## src/rtl/cuadratura_pkg.sv

```systemverilog
// Shared definitions for the quadrature decoder: Gray positions, step kinds
// and the {previous, next} -> step mapping.
package cuadratura_pkg;

    localparam logic [1:0] POS_00 = 2'b00;
    localparam logic [1:0] POS_01 = 2'b01;
    localparam logic [1:0] POS_11 = 2'b11;
    localparam logic [1:0] POS_10 = 2'b10;

    localparam int FILTRO_N_DEF = 4;
    localparam int ANCHO_F_DEF  = 8;

    typedef enum logic [1:0] {
        PASO_NINGUNO,
        PASO_UP,
        PASO_DOWN,
        PASO_ERROR
    } paso_t;

    // Next position in the forward direction: 00 -> 01 -> 11 -> 10 -> 00.
    function automatic logic [1:0] siguiente_pos(input logic [1:0] pos);
        logic [1:0] sig;
        case (pos)
            POS_00:  sig = POS_01;
            POS_01:  sig = POS_11;
            POS_11:  sig = POS_10;
            default: sig = POS_00;
        endcase
        return sig;
    endfunction

    function automatic paso_t decodificar_paso(input logic [1:0] previo,
                                               input logic [1:0] nuevo);
        paso_t paso;
        if (nuevo == previo)
            paso = PASO_NINGUNO;
        else if (nuevo == siguiente_pos(previo))
            paso = PASO_UP;
        else if (previo == siguiente_pos(nuevo))
            paso = PASO_DOWN;
        else
            paso = PASO_ERROR;
        return paso;
    endfunction

endpackage

```

## src/rtl/decodificador_cuadratura_if.sv

```systemverilog
// Encoder-side bundle: raw A/B channels in, step strobes and filtered state out.
interface decodificador_cuadratura_if;

    logic       a;
    logic       b;
    logic       up;
    logic       down;
    logic       error;
    logic [1:0] estado;
    logic       valido;

    modport master (
        output a, b,
        input  up, down, error, estado, valido
    );

    modport slave (
        input  a, b,
        output up, down, error, estado, valido
    );

endinterface

```

## src/rtl/sincronizador_filtro.sv

```systemverilog
// Two-flop synchronizer per bit followed by a stability filter that accepts a
// new value only after it has been seen unchanged for FILTRO_N cycles.
module sincronizador_filtro
    import cuadratura_pkg::*;
#(
    parameter int ANCHO    = 2,
    parameter int FILTRO_N = FILTRO_N_DEF,
    parameter int ANCHO_F  = ANCHO_F_DEF
) (
    input  logic             clk,
    input  logic             reset,
    input  logic [ANCHO-1:0] din,
    input  logic             cebado,
    output logic [ANCHO-1:0] valor,
    output logic [ANCHO-1:0] candidato,
    output logic             nuevo
);

    localparam logic [ANCHO_F-1:0] UNO    = ANCHO_F'(1);
    localparam logic [ANCHO_F-1:0] LIMITE = ANCHO_F'(FILTRO_N);

    logic [ANCHO-1:0]   sinc;
    logic [ANCHO-1:0]   previo_reg;
    logic [ANCHO-1:0]   valor_reg;
    logic [ANCHO_F-1:0] cuenta_reg;
    logic [ANCHO_F-1:0] cuenta_next;
    logic               cargar;

    for (genvar gi = 0; gi < ANCHO; gi++) begin : g_sinc
        logic etapa1_reg;
        logic etapa2_reg;

        always_ff @(posedge clk or negedge reset) begin
            if (!reset) begin
                etapa1_reg <= 1'b0;
                etapa2_reg <= 1'b0;
            end else begin
                etapa1_reg <= din[gi];
                etapa2_reg <= etapa1_reg;
            end
        end

        assign sinc[gi] = etapa2_reg;
    end

    // The cycle in which a new value first appears counts as its first stable
    // cycle, so a clean change is accepted exactly FILTRO_N cycles after it
    // reaches the synchronizer output. Before priming, a value equal to the
    // current state is also counted so the resting position gets loaded.
    always_comb begin
        cuenta_next = cuenta_reg;
        cargar      = 1'b0;
        if (cebado && (sinc == valor_reg)) begin
            cuenta_next = '0;
        end else begin
            if (sinc != previo_reg)
                cuenta_next = UNO;
            else
                cuenta_next = cuenta_reg + UNO;
            if (cuenta_next == LIMITE) begin
                cargar      = 1'b1;
                cuenta_next = '0;
            end
        end
    end

    always_ff @(posedge clk or negedge reset) begin
        if (!reset) begin
            previo_reg <= '0;
            valor_reg  <= '0;
            cuenta_reg <= '0;
        end else begin
            previo_reg <= sinc;
            cuenta_reg <= cuenta_next;
            if (cargar)
                valor_reg <= sinc;
        end
    end

    assign valor     = valor_reg;
    assign candidato = sinc;
    assign nuevo     = cargar;

endmodule

```

## src/rtl/decodificador_cuadratura.sv

```systemverilog
// Quadrature decoder: filters raw A/B, primes on the first stable value after
// reset, then emits one registered up/down/error strobe per accepted step.
module decodificador_cuadratura
    import cuadratura_pkg::*;
#(
    parameter int FILTRO_N = FILTRO_N_DEF,
    parameter int ANCHO_F  = ANCHO_F_DEF
) (
    input  logic                        clk,
    input  logic                        reset,
    decodificador_cuadratura_if.slave   bus
);

    logic [1:0] valor;
    logic [1:0] candidato;
    logic       nuevo;
    paso_t      paso;

    logic up_reg, up_next;
    logic down_reg, down_next;
    logic error_reg, error_next;
    logic valido_reg, valido_next;

    sincronizador_filtro #(
        .ANCHO    (2),
        .FILTRO_N (FILTRO_N),
        .ANCHO_F  (ANCHO_F)
    ) u_filtro (
        .clk       (clk),
        .reset     (reset),
        .din       ({bus.a, bus.b}),
        .cebado    (valido_reg),
        .valor     (valor),
        .candidato (candidato),
        .nuevo     (nuevo)
    );

    // Decoded against the value about to be replaced, so the strobe lands on
    // the same edge that updates estado.
    assign paso = decodificar_paso(valor, candidato);

    always_comb begin
        up_next     = 1'b0;
        down_next   = 1'b0;
        error_next  = 1'b0;
        valido_next = valido_reg | nuevo;
        if (nuevo && valido_reg) begin
            case (paso)
                PASO_UP:    up_next    = 1'b1;
                PASO_DOWN:  down_next  = 1'b1;
                PASO_ERROR: error_next = 1'b1;
                default:    ;
            endcase
        end
    end

    always_ff @(posedge clk or negedge reset) begin
        if (!reset) begin
            up_reg     <= 1'b0;
            down_reg   <= 1'b0;
            error_reg  <= 1'b0;
            valido_reg <= 1'b0;
        end else begin
            up_reg     <= up_next;
            down_reg   <= down_next;
            error_reg  <= error_next;
            valido_reg <= valido_next;
        end
    end

    assign bus.up     = up_reg;
    assign bus.down   = down_reg;
    assign bus.error  = error_reg;
    assign bus.estado = valor;
    assign bus.valido = valido_reg;

endmodule

```

## src/flat_wrapper.sv

```systemverilog
// flat-port wrapper written by rule: the top's interface ports become plain ports
module decodificador_cuadratura_flat import cuadratura_pkg::*;
#(
    parameter int FILTRO_N = FILTRO_N_DEF,
    parameter int ANCHO_F  = ANCHO_F_DEF
)
  (clk, reset, bus_a, bus_b, bus_up, bus_down, bus_error, bus_estado, bus_valido);
  decodificador_cuadratura_if bus_i ();
  input  logic clk;
  input  logic reset;
  input wire logic [$bits(bus_i.a)-1:0] bus_a;
  input wire logic [$bits(bus_i.b)-1:0] bus_b;
  output wire logic [$bits(bus_i.up)-1:0] bus_up;
  output wire logic [$bits(bus_i.down)-1:0] bus_down;
  output wire logic [$bits(bus_i.error)-1:0] bus_error;
  output wire logic [$bits(bus_i.estado)-1:0] bus_estado;
  output wire logic [$bits(bus_i.valido)-1:0] bus_valido;
  assign bus_i.a = bus_a;
  assign bus_i.b = bus_b;
  assign bus_up = bus_i.up;
  assign bus_down = bus_i.down;
  assign bus_error = bus_i.error;
  assign bus_estado = bus_i.estado;
  assign bus_valido = bus_i.valido;
  decodificador_cuadratura #(.FILTRO_N(FILTRO_N), .ANCHO_F(ANCHO_F)) u_core (.clk(clk), .reset(reset), .bus(bus_i));
endmodule
```

## config.mk

```make
export PLATFORM = asap7
export DESIGN_NAME = decodificador_cuadratura_flat
export DESIGN_NICKNAME = d
export VERILOG_FILES = /design/src/rtl/cuadratura_pkg.sv /design/src/rtl/decodificador_cuadratura_if.sv /design/src/rtl/sincronizador_filtro.sv /design/src/rtl/decodificador_cuadratura.sv /design/src/flat_wrapper.sv
export SDC_FILE = /design/constraint.sdc
export NUM_CORES = 1
export LEC_CHECK = 0
export ABC_CLOCK_PERIOD_IN_PS = 190
export BUFFER_PORTS_ARGS = -buffer_cell BUFx2_ASAP7_75t_R
export CAP_MARGIN = 20
export CORE_ASPECT_RATIO = 0.6
export CORE_MARGIN = 1
export CORE_UTILIZATION = 35
export CORNER = BC
export CTS_BUF_LIST = BUFx16f_ASAP7_75t_R
export DETAILED_ROUTE_END_ITERATION = 16
export GPL_TIMING_DRIVEN = 0
export MAX_ROUTING_LAYER = M5
export PLACE_DENSITY = 0.57
export SLEW_MARGIN = 20
export SYNTH_ARGS = -nofsm -noshare
export SYNTH_HDL_FRONTEND = slang
export SYNTH_SLANG_ARGS = --single-unit
```

## constraint.sdc

```tcl
# times in ps, capacitances in fF
create_clock -name clk -period 190 [get_ports clk]
set_clock_uncertainty 15 [all_clocks]
set_input_delay 57 -clock clk [delete_from_list [all_inputs] [get_ports clk]]
set_output_delay 57 -clock clk [all_outputs]
set_load 0.5 [all_outputs]
```

==> reports/results.ini, run 1 <==
[outcome]
run_status = complete, but fails checks
violations = setup timing

[clocking]
clk_pin_slew_worst_paths_ps = 8
cts_max_level = 1
clk_latency_ps = 29
cts-root-buf = BUFx16f
clock_sinks = 20
clockBufferDepth = 2
hold_buffers = 0
cts_tree = built
cts_buffers = 3

[sta]
setup_viol = 1
final_hold_viol_count = 0
period_share_pct = 101
rsz0062_at_grt = yes
final_max_slew_viol_count = 0
worst_slew_pin_slew_ps = 66.3
relSlewSlack_pct = 79.3
setup_ws_ps = -1.32
max_freq_mhz = 5230
tns_ps = -1.32
layout_min_cycle_time_ps = 191
whs_ps = 12.5

[detailed_routing]
post_drt_wl_per_cell_um = 1.37
vias_per_cell = 5.54
via_count = 919
drtPass1Iterations = 2
finalWirelength_um = 228
ant_nets = 0
drc_errors = 0
dr.first_iter.drc_count = 16

[logic_synthesis]
synth_cell_types = 26
yosys_warnings = 1
seq_area_frac_synth_pct = 53.7
postSynth.asyncResetShare_pct = 100
synth_area_um2 = 14.1
yosys_most_used_dff = DFFASRHQNx1
ys_seq_elements = 20
avgSynthCellArea_um2 = 0.168
syn_inst = 84

[global_route]
grt_pass1_vias = 776
grt_usage_pct = 5.51
grt_pass1_wl_um = 363
grt_remaining_overflow = 0
grt_max_degree = 21

[layout]
stdcell_area_um2 = 19.1
final_util_pct = 51.0
syn_to_final_growth_pct = 35.1
antenna_cells = 0
drive_above_1_share_pct = 39.4
largest_reg_flops = 8
fillers = 211
nNetsFinal = 137

[die]
die_h_um = 6.92
io_pins = 10
rows = 17
die-area_um2 = 70.5
die_x_um = 10.2
floorplan.initialDensity_pct = 37.7
coreArea_um2 = 37.4

[hold_path]
hold_path_class = primary input to register

[setup_path]
cp.required_ps = 190
start_kind = register
crit_arrival_ps = 191
worstPathMaxFanout = 5
crit_path_end_kind = register
worst-r2r-setup-slack_ps = -1
critPathKind = register to register

[placement]
dpl.hpwl_um = 159
portBuffers = 9
gp_congestion = 0.545
dpl_cell_area_um2 = 16.6

[power]
irDropWorstVdd_uv = 9150
finalPower_mw = 0.558
p_leak_nw = 10.3
power.density_mw_per_mm2 = 29300

[run]
cap_violations = 0

-- layout by cell type, fill, tap and decap left out, types with 2 or more instances in the layout --
cell / n
BUFx3: 15
TIEHIx1: 20
AOI21x1: 2
AND4x1: 2
BUFx2: 9
NAND3x1: 2
OR4x1: 3
BUFx6f: 3
DFFASRHQNx1: 20
OA21x2: 2
NOR2x1: 2
INVx1: 10
XOR2x2: 6
NOR3x1: 2
NAND2x1: 8
OR3x1: 3
AND3x1: 5
BUFx16f: 3
OR2x2: 4
-- worst paths after layout --
path                                                                startpoint                                             end  cells past startpoint
worst max-delay path                   u_core.u_filtro.cuenta_reg[2]$_DFF_PN0_         u_core.u_filtro.cuenta_reg[7]$_DFF_PN0_                      5
worst min-delay path                                                     bus_b  u_core.u_filtro.g_sinc[0].etapa1_reg$_DFF_PN0_                      1
worst max register to register         u_core.u_filtro.cuenta_reg[2]$_DFF_PN0_         u_core.u_filtro.cuenta_reg[7]$_DFF_PN0_                      5
worst min register to register  u_core.u_filtro.g_sinc[0].etapa1_reg$_DFF_PN0_  u_core.u_filtro.g_sinc[0].etapa2_reg$_DFF_PN0_                      1
max in group asynchronous                                                reset         u_core.u_filtro.cuenta_reg[3]$_DFF_PN0_                      1
min in group asynchronous                                                reset  u_core.u_filtro.g_sinc[1].etapa1_reg$_DFF_PN0_                      1
-- repair_timing --
item	in CTS	in global routing
endpoints found under the setup margin	5	5
setup buffers	4	12
cloned	0	0
resized for setup	0	0
pin swaps	3	3
-- critical path: stages, from the launching register on --
cell and delay (ps):
DFFASRHQNx1 41, BUFx6f 17, OR5x2 45, OR3x1 27
NAND2x1 9, AND3x2 21
-- stage by stage --
| stage | setup WS [ps] | instances |
|---|---|---|
| finish | -1.32 | 166 |
| floorplan | 3.62 | 103 |
| detailed placement | -6.12 | 146 |
| global route | -4.56 | 166 |
| CTS | -0.947 | 154 |
| global placement | -5.79 | 146 |
-- routing by layer --
metal	up-vias	wire (um)	part of all wire (%)	global-route usage, %
M4	8	22	9.6	2.32
M3	47	96	42	6.53
M6	0	0	0	-
M2	507	102	45	10.5
M1	357	-	-	-
M7	-	0	0	-
M5	0	7	3.1	1.82
-- synth_stat cells, drive strengths merged, types with 2 or more instances --
master	n	share of area [%]
DFFASRHQN	20	54
OA21	2	1.4
XOR2	6	6.8
OR2	4	2.5
AND4	3	2.3
AND3	6	3.8
AOI21	2	1.7
NOR3	2	2.3
NAND2	8	5.0
BUF	2	2.1
NOR2	2	1.2
INV	10	3.1
NAND3	2	2.3
OR4	4	3.0
OR3	3	1.9
-- cell type report --
type                    count  area, um^2  share of cell area (%)
flip-flops and latches     20        7.58                    39.8
multi-input cells          51        5.76                    30.2
repair buffers             25        2.11                    11.1
well taps                  34       0.991                    5.20
clock buffers               3       0.962                    5.05
tie cells                  20       0.875                    4.59
inverters                  10       0.437                    2.29
plain buffers               2       0.292                    1.53
clock inverters             1      0.0583                   0.306
-- where the power goes --
part / internal [mW] / switching [mW]
Combinational: 0.103 / 0.0709
Clock: 0.146 / 0.0629
Sequential: 0.148 / 0.0273
-- cells by family after synthesis --
family | after synthesis | synth area share (%)
simple gates | 36 | 25.7
flops | 20 | 53.7
buf+inv | 12 | 5.17
compound gates | 8 | 7.13
xor+xnor | 7 | 7.95
other cells | 1 | 0.310
Power figures use the tool's default switching activity.
==> inputs of run 2 (changes only) <==
Settings changed: ABC_CLOCK_PERIOD_IN_PS 190 to 250, CAP_MARGIN 20 to not set, CTS_CLUSTER_DIAMETER set to 10, PLACE_DENSITY 0.57 to 0.55.
Clock period 190 ps to 250 ps, I/O delays scaled along.
==> reports/results.ini, run 2 (same netlist as run 1, synthesis figures left out) <==
[clocking]
clockBufferDepth = 2  ; unchanged
clk_latency_ps = 29  ; about the same
ctsResizeCount = 0  ; unchanged
cts_buffers = 3  ; unchanged
clock_sinks = 20  ; unchanged
cts_max_level = 1  ; unchanged
postCtsSetupBuffers = 0  ; was 4
cts_tree = built  ; unchanged
cts-root-buf = BUFx16f  ; unchanged
clk_pin_slew_worst_paths_ps = 8  ; about the same
hold_buffers = 0  ; unchanged

[detailed_routing]
post_drt_wl_per_cell_um = 1.43  ; was 1.37 um
ant_nets = 0  ; unchanged
drtPass1Iterations = 2  ; unchanged
vias_per_cell = 5.59  ; was 5.54
dr.first_iter.drc_count = 17  ; was 16
via_count = 839  ; was 919
finalWirelength_um = 214  ; was 228 um
drc_errors = 0  ; unchanged

[setup_path]
worstPathMaxFanout = 4  ; was 5
critPathKind = register to primary output  ; was register to register
crit_arrival_ps = 115  ; was 191 ps
cp.required_ps = 160  ; was 190 ps
start_kind = register  ; unchanged
crit_path_end_kind = primary output  ; was register

[global_route]
grt_pass1_wl_um = 373  ; was 363 um
grt_usage_pct = 5.65  ; was 5.51%
grt_max_degree = 21  ; unchanged
grt_remaining_overflow = 0  ; unchanged
grt_pass1_vias = 764  ; was 776

[power]
finalPower_mw = 0.402  ; was 0.558 mW
power.density_mw_per_mm2 = 22800  ; was 29300 mW/mm^2
p_leak_nw = 8.49  ; was 10.3 nW
irDropWorstVdd_uv = 6600  ; was 9150 uV

[sta]
whs_ps = 16.6  ; was 12.5 ps
max_freq_mhz = 4870
rsz0062_at_grt = no  ; was yes
relSlewSlack_pct = 79.9  ; was 79.3%
worst_slew_pin_slew_ps = 64.2  ; was 66.3 ps
final_max_slew_viol_count = 0  ; unchanged
layout_min_cycle_time_ps = 205
tns_ps = 0  ; was -1.32 ps
setup_viol = 0  ; was 1
period_share_pct = 82.1
setup_ws_ps = 44.8  ; was -1.32 ps
final_hold_viol_count = 0  ; unchanged

[layout]
drive_above_1_share_pct = 31.0  ; was 39.4%
final_cell_mix = 20 x DFFASRHQNx1, 20 x TIEHIx1, 10 x INVx1  ; was 20 x DFFASRHQNx1, 20 x TIEHIx1, 15 x BUFx3
syn_to_final_growth_pct = 24.8  ; was 35.1%
nNetsFinal = 121  ; was 137
stdcell_count = 150  ; was 166
antenna_cells = 0  ; unchanged
largest_reg_flops = 8  ; unchanged
fillers = 197  ; was 211

[die]
rows = 17  ; unchanged
coreArea_um2 = 37.4  ; unchanged
die_h_um = 6.92  ; unchanged
floorplan.initialDensity_pct = 37.7  ; unchanged
io_pins = 10  ; unchanged
die-area_um2 = 70.5  ; unchanged
die_x_um = 10.2  ; unchanged

[placement]
dpl.hpwl_um = 160  ; was 159 um
portBuffers = 9  ; unchanged
gp_congestion = 0.545  ; about the same
placedCellCount = 146  ; unchanged
post-place-ws_ps = 54.8  ; was -6.12 ps

[hold_path]
hold_path_class = register to register  ; was primary input to register

[outcome]
run_status = finished, final reports clean  ; was complete, but fails checks

[run]
cap_violations = 0  ; unchanged

## run 2: cell types whose count changed in the layout (fill, tap and decap cells not counted)
cell / change
BUFx6f: -1
BUFx3: -15
## run 2: layout make-up
class,instances,area [um^2],share of cell area [%]
Buffer,2,0.292,1.66
Clock buffer,3,0.962,5.46
Clock inverter,1,0.0583,0.331
Inverter,10,0.437,2.48
Multi-Input combinational cell,51,5.76,32.7
Sequential cell,20,7.58,43.0
Tap cell,34,0.991,5.63
Tie cell,20,0.875,4.97
Timing Repair Buffer,9,0.656,3.73
## run 2: routing by layer
layer	vias to the layer above	global-route usage (%)	wire (um)
M1	325	-	-
M2	477	10.8	103
M3	29	6.85	87
M4	8	2.26	16
M5	0	1.82	7
M6	0	-	0
M7	-	-	0
## run 2: worst max-delay path, stage by stage (launching register included)
cell and delay [ps]:
DFFASRHQNx1 50, INVx1 20, BUFx2 17
## run 2: final timing paths
| path | start | to | slack (ps) | depth (start not counted) |
|---|---|---|---|---|
| setup / recovery | u_core.bus.valido$_DFF_PN0_ | bus_valido | 45 | 2 |
| hold / removal | u_core.u_filtro.g_sinc[0].etapa1_reg$_DFF_PN0_ | u_core.u_filtro.g_sinc[0].etapa2_reg$_DFF_PN0_ | 17 | 1 |
| setup reg to reg | u_core.u_filtro.g_sinc[1].etapa2_reg$_DFF_PN0_ | u_core.u_filtro.cuenta_reg[2]$_DFF_PN0_ | 52 | 4 |
| hold reg to reg | u_core.u_filtro.g_sinc[0].etapa1_reg$_DFF_PN0_ | u_core.u_filtro.g_sinc[0].etapa2_reg$_DFF_PN0_ | 17 | 1 |
| max in group asynchronous | reset | u_core.u_filtro.cuenta_reg[4]$_DFF_PN0_ | 167 | 1 |
| min in group asynchronous | reset | u_core.u_filtro.g_sinc[1].etapa2_reg$_DFF_PN0_ | 40 | 1 |
## run 2: report_power, final
| group | internal, mW | switching [mW] |
|---|---|---|
| sequential | 0.113 | 0.0230 |
| clock | 0.111 | 0.0486 |
| combinational | 0.0593 | 0.0476 |
## run 2: per-stage QoR
| step | util [%] | area, um^2 |
|---|---|---|
| 3_5_place_dp | 44.3 | 16.6 |
| 2_1_floorplan | - | 14.9 |
| 4_1_cts | 47.1 | 17.6 |
| 6_report | 47.1 | 17.6 |
| 5_1_grt | 47.1 | 17.6 |
| 3_3_place_gp | 44.3 | 16.6 |
==> inputs of run 3 (changes only) <==
Settings changed: ABC_AREA set to 1, ABC_CLOCK_PERIOD_IN_PS 250 to 183, PLACE_DENSITY 0.55 to 0.56.
Clock period 250 ps to 183 ps, I/O delays scaled along.
==> reports/results.ini, run 3 <==
[setup_path]
cp.buffers_inverters = 2  ; unchanged
reg2regPathDepth = 10  ; was 4
worstPathMaxFanout = 5  ; was 4
cp.required_ps = 182  ; was 160 ps
max_stage_delay_ps = 48  ; was 50 ps
path_cells = NOR2x2 > BUFx6f > AOI21x1 > NOR2x1 > NAND2x2 > NAND3x2 > NOR2x2 > NAND3x2 > BUFx6f > NOR3x1  ; was INVx1 > BUFx2
path_delay_family = simple AND/OR/NAND/NOR gates  ; was flip-flops
start_kind = register  ; unchanged
crit_path_end_kind = register  ; was primary output
critPathKind = register to register  ; was register to primary output
r2r_start = u_core.u_filtro.cuenta_reg[1]$_DFF_PN0_  ; was u_core.u_filtro.g_sinc[1].etapa2_reg$_DFF_PN0_
cp_slowest_cell = DFFASRHQNx1  ; unchanged
worst_r2r_endpoint = u_core.bus.error$_DFF_PN0_  ; was u_core.u_filtro.cuenta_reg[2]$_DFF_PN0_
crit_arrival_ps = 215  ; was 115 ps
worst-r2r-setup-slack_ps = -33  ; was 52 ps

[hold_path]
worstHoldEndpoint = u_core.u_filtro.g_sinc[1].etapa1_reg$_DFF_PN0_  ; was u_core.u_filtro.g_sinc[0].etapa2_reg$_DFF_PN0_
hold_depth = 1  ; unchanged
hp-start = bus_a  ; was u_core.u_filtro.g_sinc[0].etapa1_reg$_DFF_PN0_
hold_path_class = primary input to register  ; was register to register

[power]
p_leak_nw = 12.7  ; was 8.49 nW
finalPower_mw = 0.643  ; was 0.402 mW
power.density_mw_per_mm2 = 28100  ; was 22800 mW/mm^2
irDropWorstVdd_uv = 10700  ; was 6600 uV

[sta]
period_share_pct = 118
relSlewSlack_pct = 79.9  ; about the same
final_max_slew_viol_count = 0  ; unchanged
worst_slew_pin_slew_ps = 64.3  ; was 64.2 ps
final_hold_viol_count = 0  ; unchanged
rsz0062_at_grt = yes  ; was no
max_freq_mhz = 4640
setup_viol = 8  ; was 0
setup_ws_ps = -32.7  ; was 44.8 ps
layout_min_cycle_time_ps = 216

[detailed_routing]
via_count = 1029  ; was 839
finalWirelength_um = 260  ; was 214 um
ant_nets = 0  ; unchanged
wl_m4_um = 20  ; was 16 um
wl_m3_um = 111  ; was 87 um
drc_errors = 0  ; unchanged
dr.first_iter.drc_count = 18  ; was 17
wl_m2_um = 124  ; was 103 um
post_drt_wl_per_cell_um = 1.29  ; was 1.43 um
vias_per_cell = 5.12  ; was 5.59
drtPass1Iterations = 2  ; unchanged

[logic_synthesis]
yosys_warnings = 1  ; unchanged
synth_cell_types = 22  ; was 26
synth_common_cells = 23 x INVx1, 20 x DFFASRHQNx1, 10 x NOR2x1  ; was 20 x DFFASRHQNx1, 10 x INVx1, 8 x NAND2x1
ys_seq_elements = 20  ; unchanged
yosys_most_used_dff = DFFASRHQNx1  ; unchanged
seq_area_frac_synth_pct = 44.8  ; was 53.7%
avgSynthCellArea_um2 = 0.152  ; was 0.168 um^2
postSynth.asyncResetShare_pct = 100  ; unchanged
synth_area_um2 = 16.9  ; was 14.1 um^2
syn_inst = 111  ; was 84
synth_largest_area_cell = DFFASRHQNx1  ; unchanged
synth.most_common_cell = INVx1  ; was DFFASRHQNx1
synth_area_leaders = DFFASRHQNx1 45%, NOR2x2 6.0%, INVx1 5.9%  ; was DFFASRHQNx1 54%, XOR2x2 6.8%, NAND2x1 5.0%
synth_top_area_share_pct = 44.8  ; was 53.7%

[placement]
placedCellCount = 177  ; was 146
portBuffers = 9  ; unchanged
gp_congestion = 0.535  ; was 0.545
post-place-ws_ps = -48.0  ; was 54.8 ps
dpl.hpwl_um = 192  ; was 160 um

[clocking]
cts_tree = built  ; unchanged
cts_buffers = 3  ; unchanged
clockBufferDepth = 2  ; unchanged
clk_pin_slew_worst_paths_ps = 8  ; about the same
cts_max_level = 1  ; unchanged
cts-root-buf = BUFx16f  ; unchanged
clk_latency_ps = 29  ; about the same
clock_sinks = 20  ; unchanged

[die]
die_h_um = 7.39  ; was 6.92 um
floorplan.initialDensity_pct = 37.0  ; was 37.7%
die-area_um2 = 81.1  ; was 70.5 um^2
rows = 19  ; was 17
die_x_um = 11.0  ; was 10.2 um
coreArea_um2 = 45.7  ; was 37.4 um^2
io_pins = 10  ; unchanged

[run]
cap_violations = 0  ; unchanged

[global_route]
grt_pass1_vias = 1007  ; was 764
grt_max_degree = 21  ; unchanged
grt_usage_pct = 5.86  ; was 5.65%
grt_remaining_overflow = 0  ; unchanged
grt_pass1_wl_um = 452  ; was 373 um

[outcome]
run_status = complete, but fails checks  ; was finished, final reports clean
violations = setup timing

[layout]
final_common_cell = INVx1
syn_to_final_growth_pct = 35.1  ; was 24.8%
drive_above_1_share_pct = 40.5  ; was 31.0%
stdcell_count = 201  ; was 150
nNetsFinal = 169  ; was 121
final_cell_mix = 21 x INVx1, 20 x DFFASRHQNx1, 20 x TIEHIx1  ; was 20 x DFFASRHQNx1, 20 x TIEHIx1, 10 x INVx1
antenna_cells = 0  ; unchanged
largest_reg_flops = 8  ; unchanged

==> run 3: changes by cell type after synthesis, moves of 3 or more <==
cell,previous run,this run
NOR2x1,2,10
OR3x1,3,0
OR4x1,3,0
INVx1,10,23
AND2x2,1,4
AOI21x1,2,7
NOR2x2,0,7
NOR3x1,2,6
==> run 3: cell type report <==
class | instances | area, um^2
Fill cell | 243 | 22.8
Multi-Input combinational cell | 67 | 8.66
Sequential cell | 20 | 7.58
Timing Repair Buffer | 29 | 2.58
Tap cell | 38 | 1.11
Inverter | 24 | 1.09
Clock buffer | 3 | 0.962
Tie cell | 20 | 0.875
==> run 3: through the flow <==
step / setup TNS (ps) / cell area [um^2] / hold slack (ps) / util (%)
after floorplan: -196 / 17.8 / 15.8 / -
after global placement: -306 / 19.5 / 15.9 / 42.7
after detailed placement: -307 / 19.5 / 16.5 / 42.7
after CTS: -230 / 22.5 / 10.9 / 49.2
after global routing: -301 / 22.9 / 10.6 / 50.0
final: -229 / 22.9 / 10.3 / 50.0
==> run 3: how the worst max path moves through the flow <==
stage                                                  startpoint  depth (start not counted)                                   end  slack [ps]
final                     u_core.u_filtro.cuenta_reg[1]$_DFF_PN0_                         10            u_core.bus.error$_DFF_PN0_         -33
after global routing      u_core.u_filtro.cuenta_reg[1]$_DFF_PN0_                         10            u_core.bus.error$_DFF_PN0_         -42
after CTS                 u_core.u_filtro.cuenta_reg[0]$_DFF_PN0_                         10            u_core.bus.error$_DFF_PN0_         -33
after detailed placement  u_core.u_filtro.cuenta_reg[0]$_DFF_PN0_                         10  u_core.u_filtro.valor[0]$_DFFE_PN0P_         -48
after global placement    u_core.u_filtro.cuenta_reg[0]$_DFF_PN0_                         10  u_core.u_filtro.valor[0]$_DFFE_PN0P_         -48
after floorplan           u_core.u_filtro.cuenta_reg[0]$_DFF_PN0_                         10  u_core.u_filtro.valor[0]$_DFFE_PN0P_         -35
==> run 3: logic make-up (layout without fill, tap and decap cells) <==
kind of cell           after synthesis  in the layout  synth area share (%)
AO/OA/AOI/OAI                       13             13                  8.53
XOR/XNOR                             7              7                  6.63
buffers and inverters               24             56                  6.29
flip-flops                          20             20                  44.8
other                                1             20                 0.258
AND/OR/NAND/NOR                     46             47                  33.5
==> run 3: layer usage <==
| metal | global-route usage [%] | share of wire, % | up-vias |
|---|---|---|---|
| M7 | - | 0 | - |
| M6 | - | 0 | 0 |
| M5 | 0.616 | 1.5 | 0 |
| M4 | 1.86 | 7.7 | 6 |
| M3 | 8.00 | 43 | 39 |
| M2 | 11.4 | 48 | 564 |
| M1 | - | - | 420 |
==> run 3: report_power, final <==
part	total, mW	internal, mW	switching [mW]
sequential	0.178	0.154	0.0246
combinational	0.254	0.129	0.125
clock	0.211	0.150	0.0614
==> run 3: repair_timing <==
action                     4_1_cts  5_1_grt
hold buffers                     0        0
cloned                           1        0
pin swaps                        4        3
setup buffers                   16        4
setup endpoints to repair       10       12
gates resized for setup          5        1
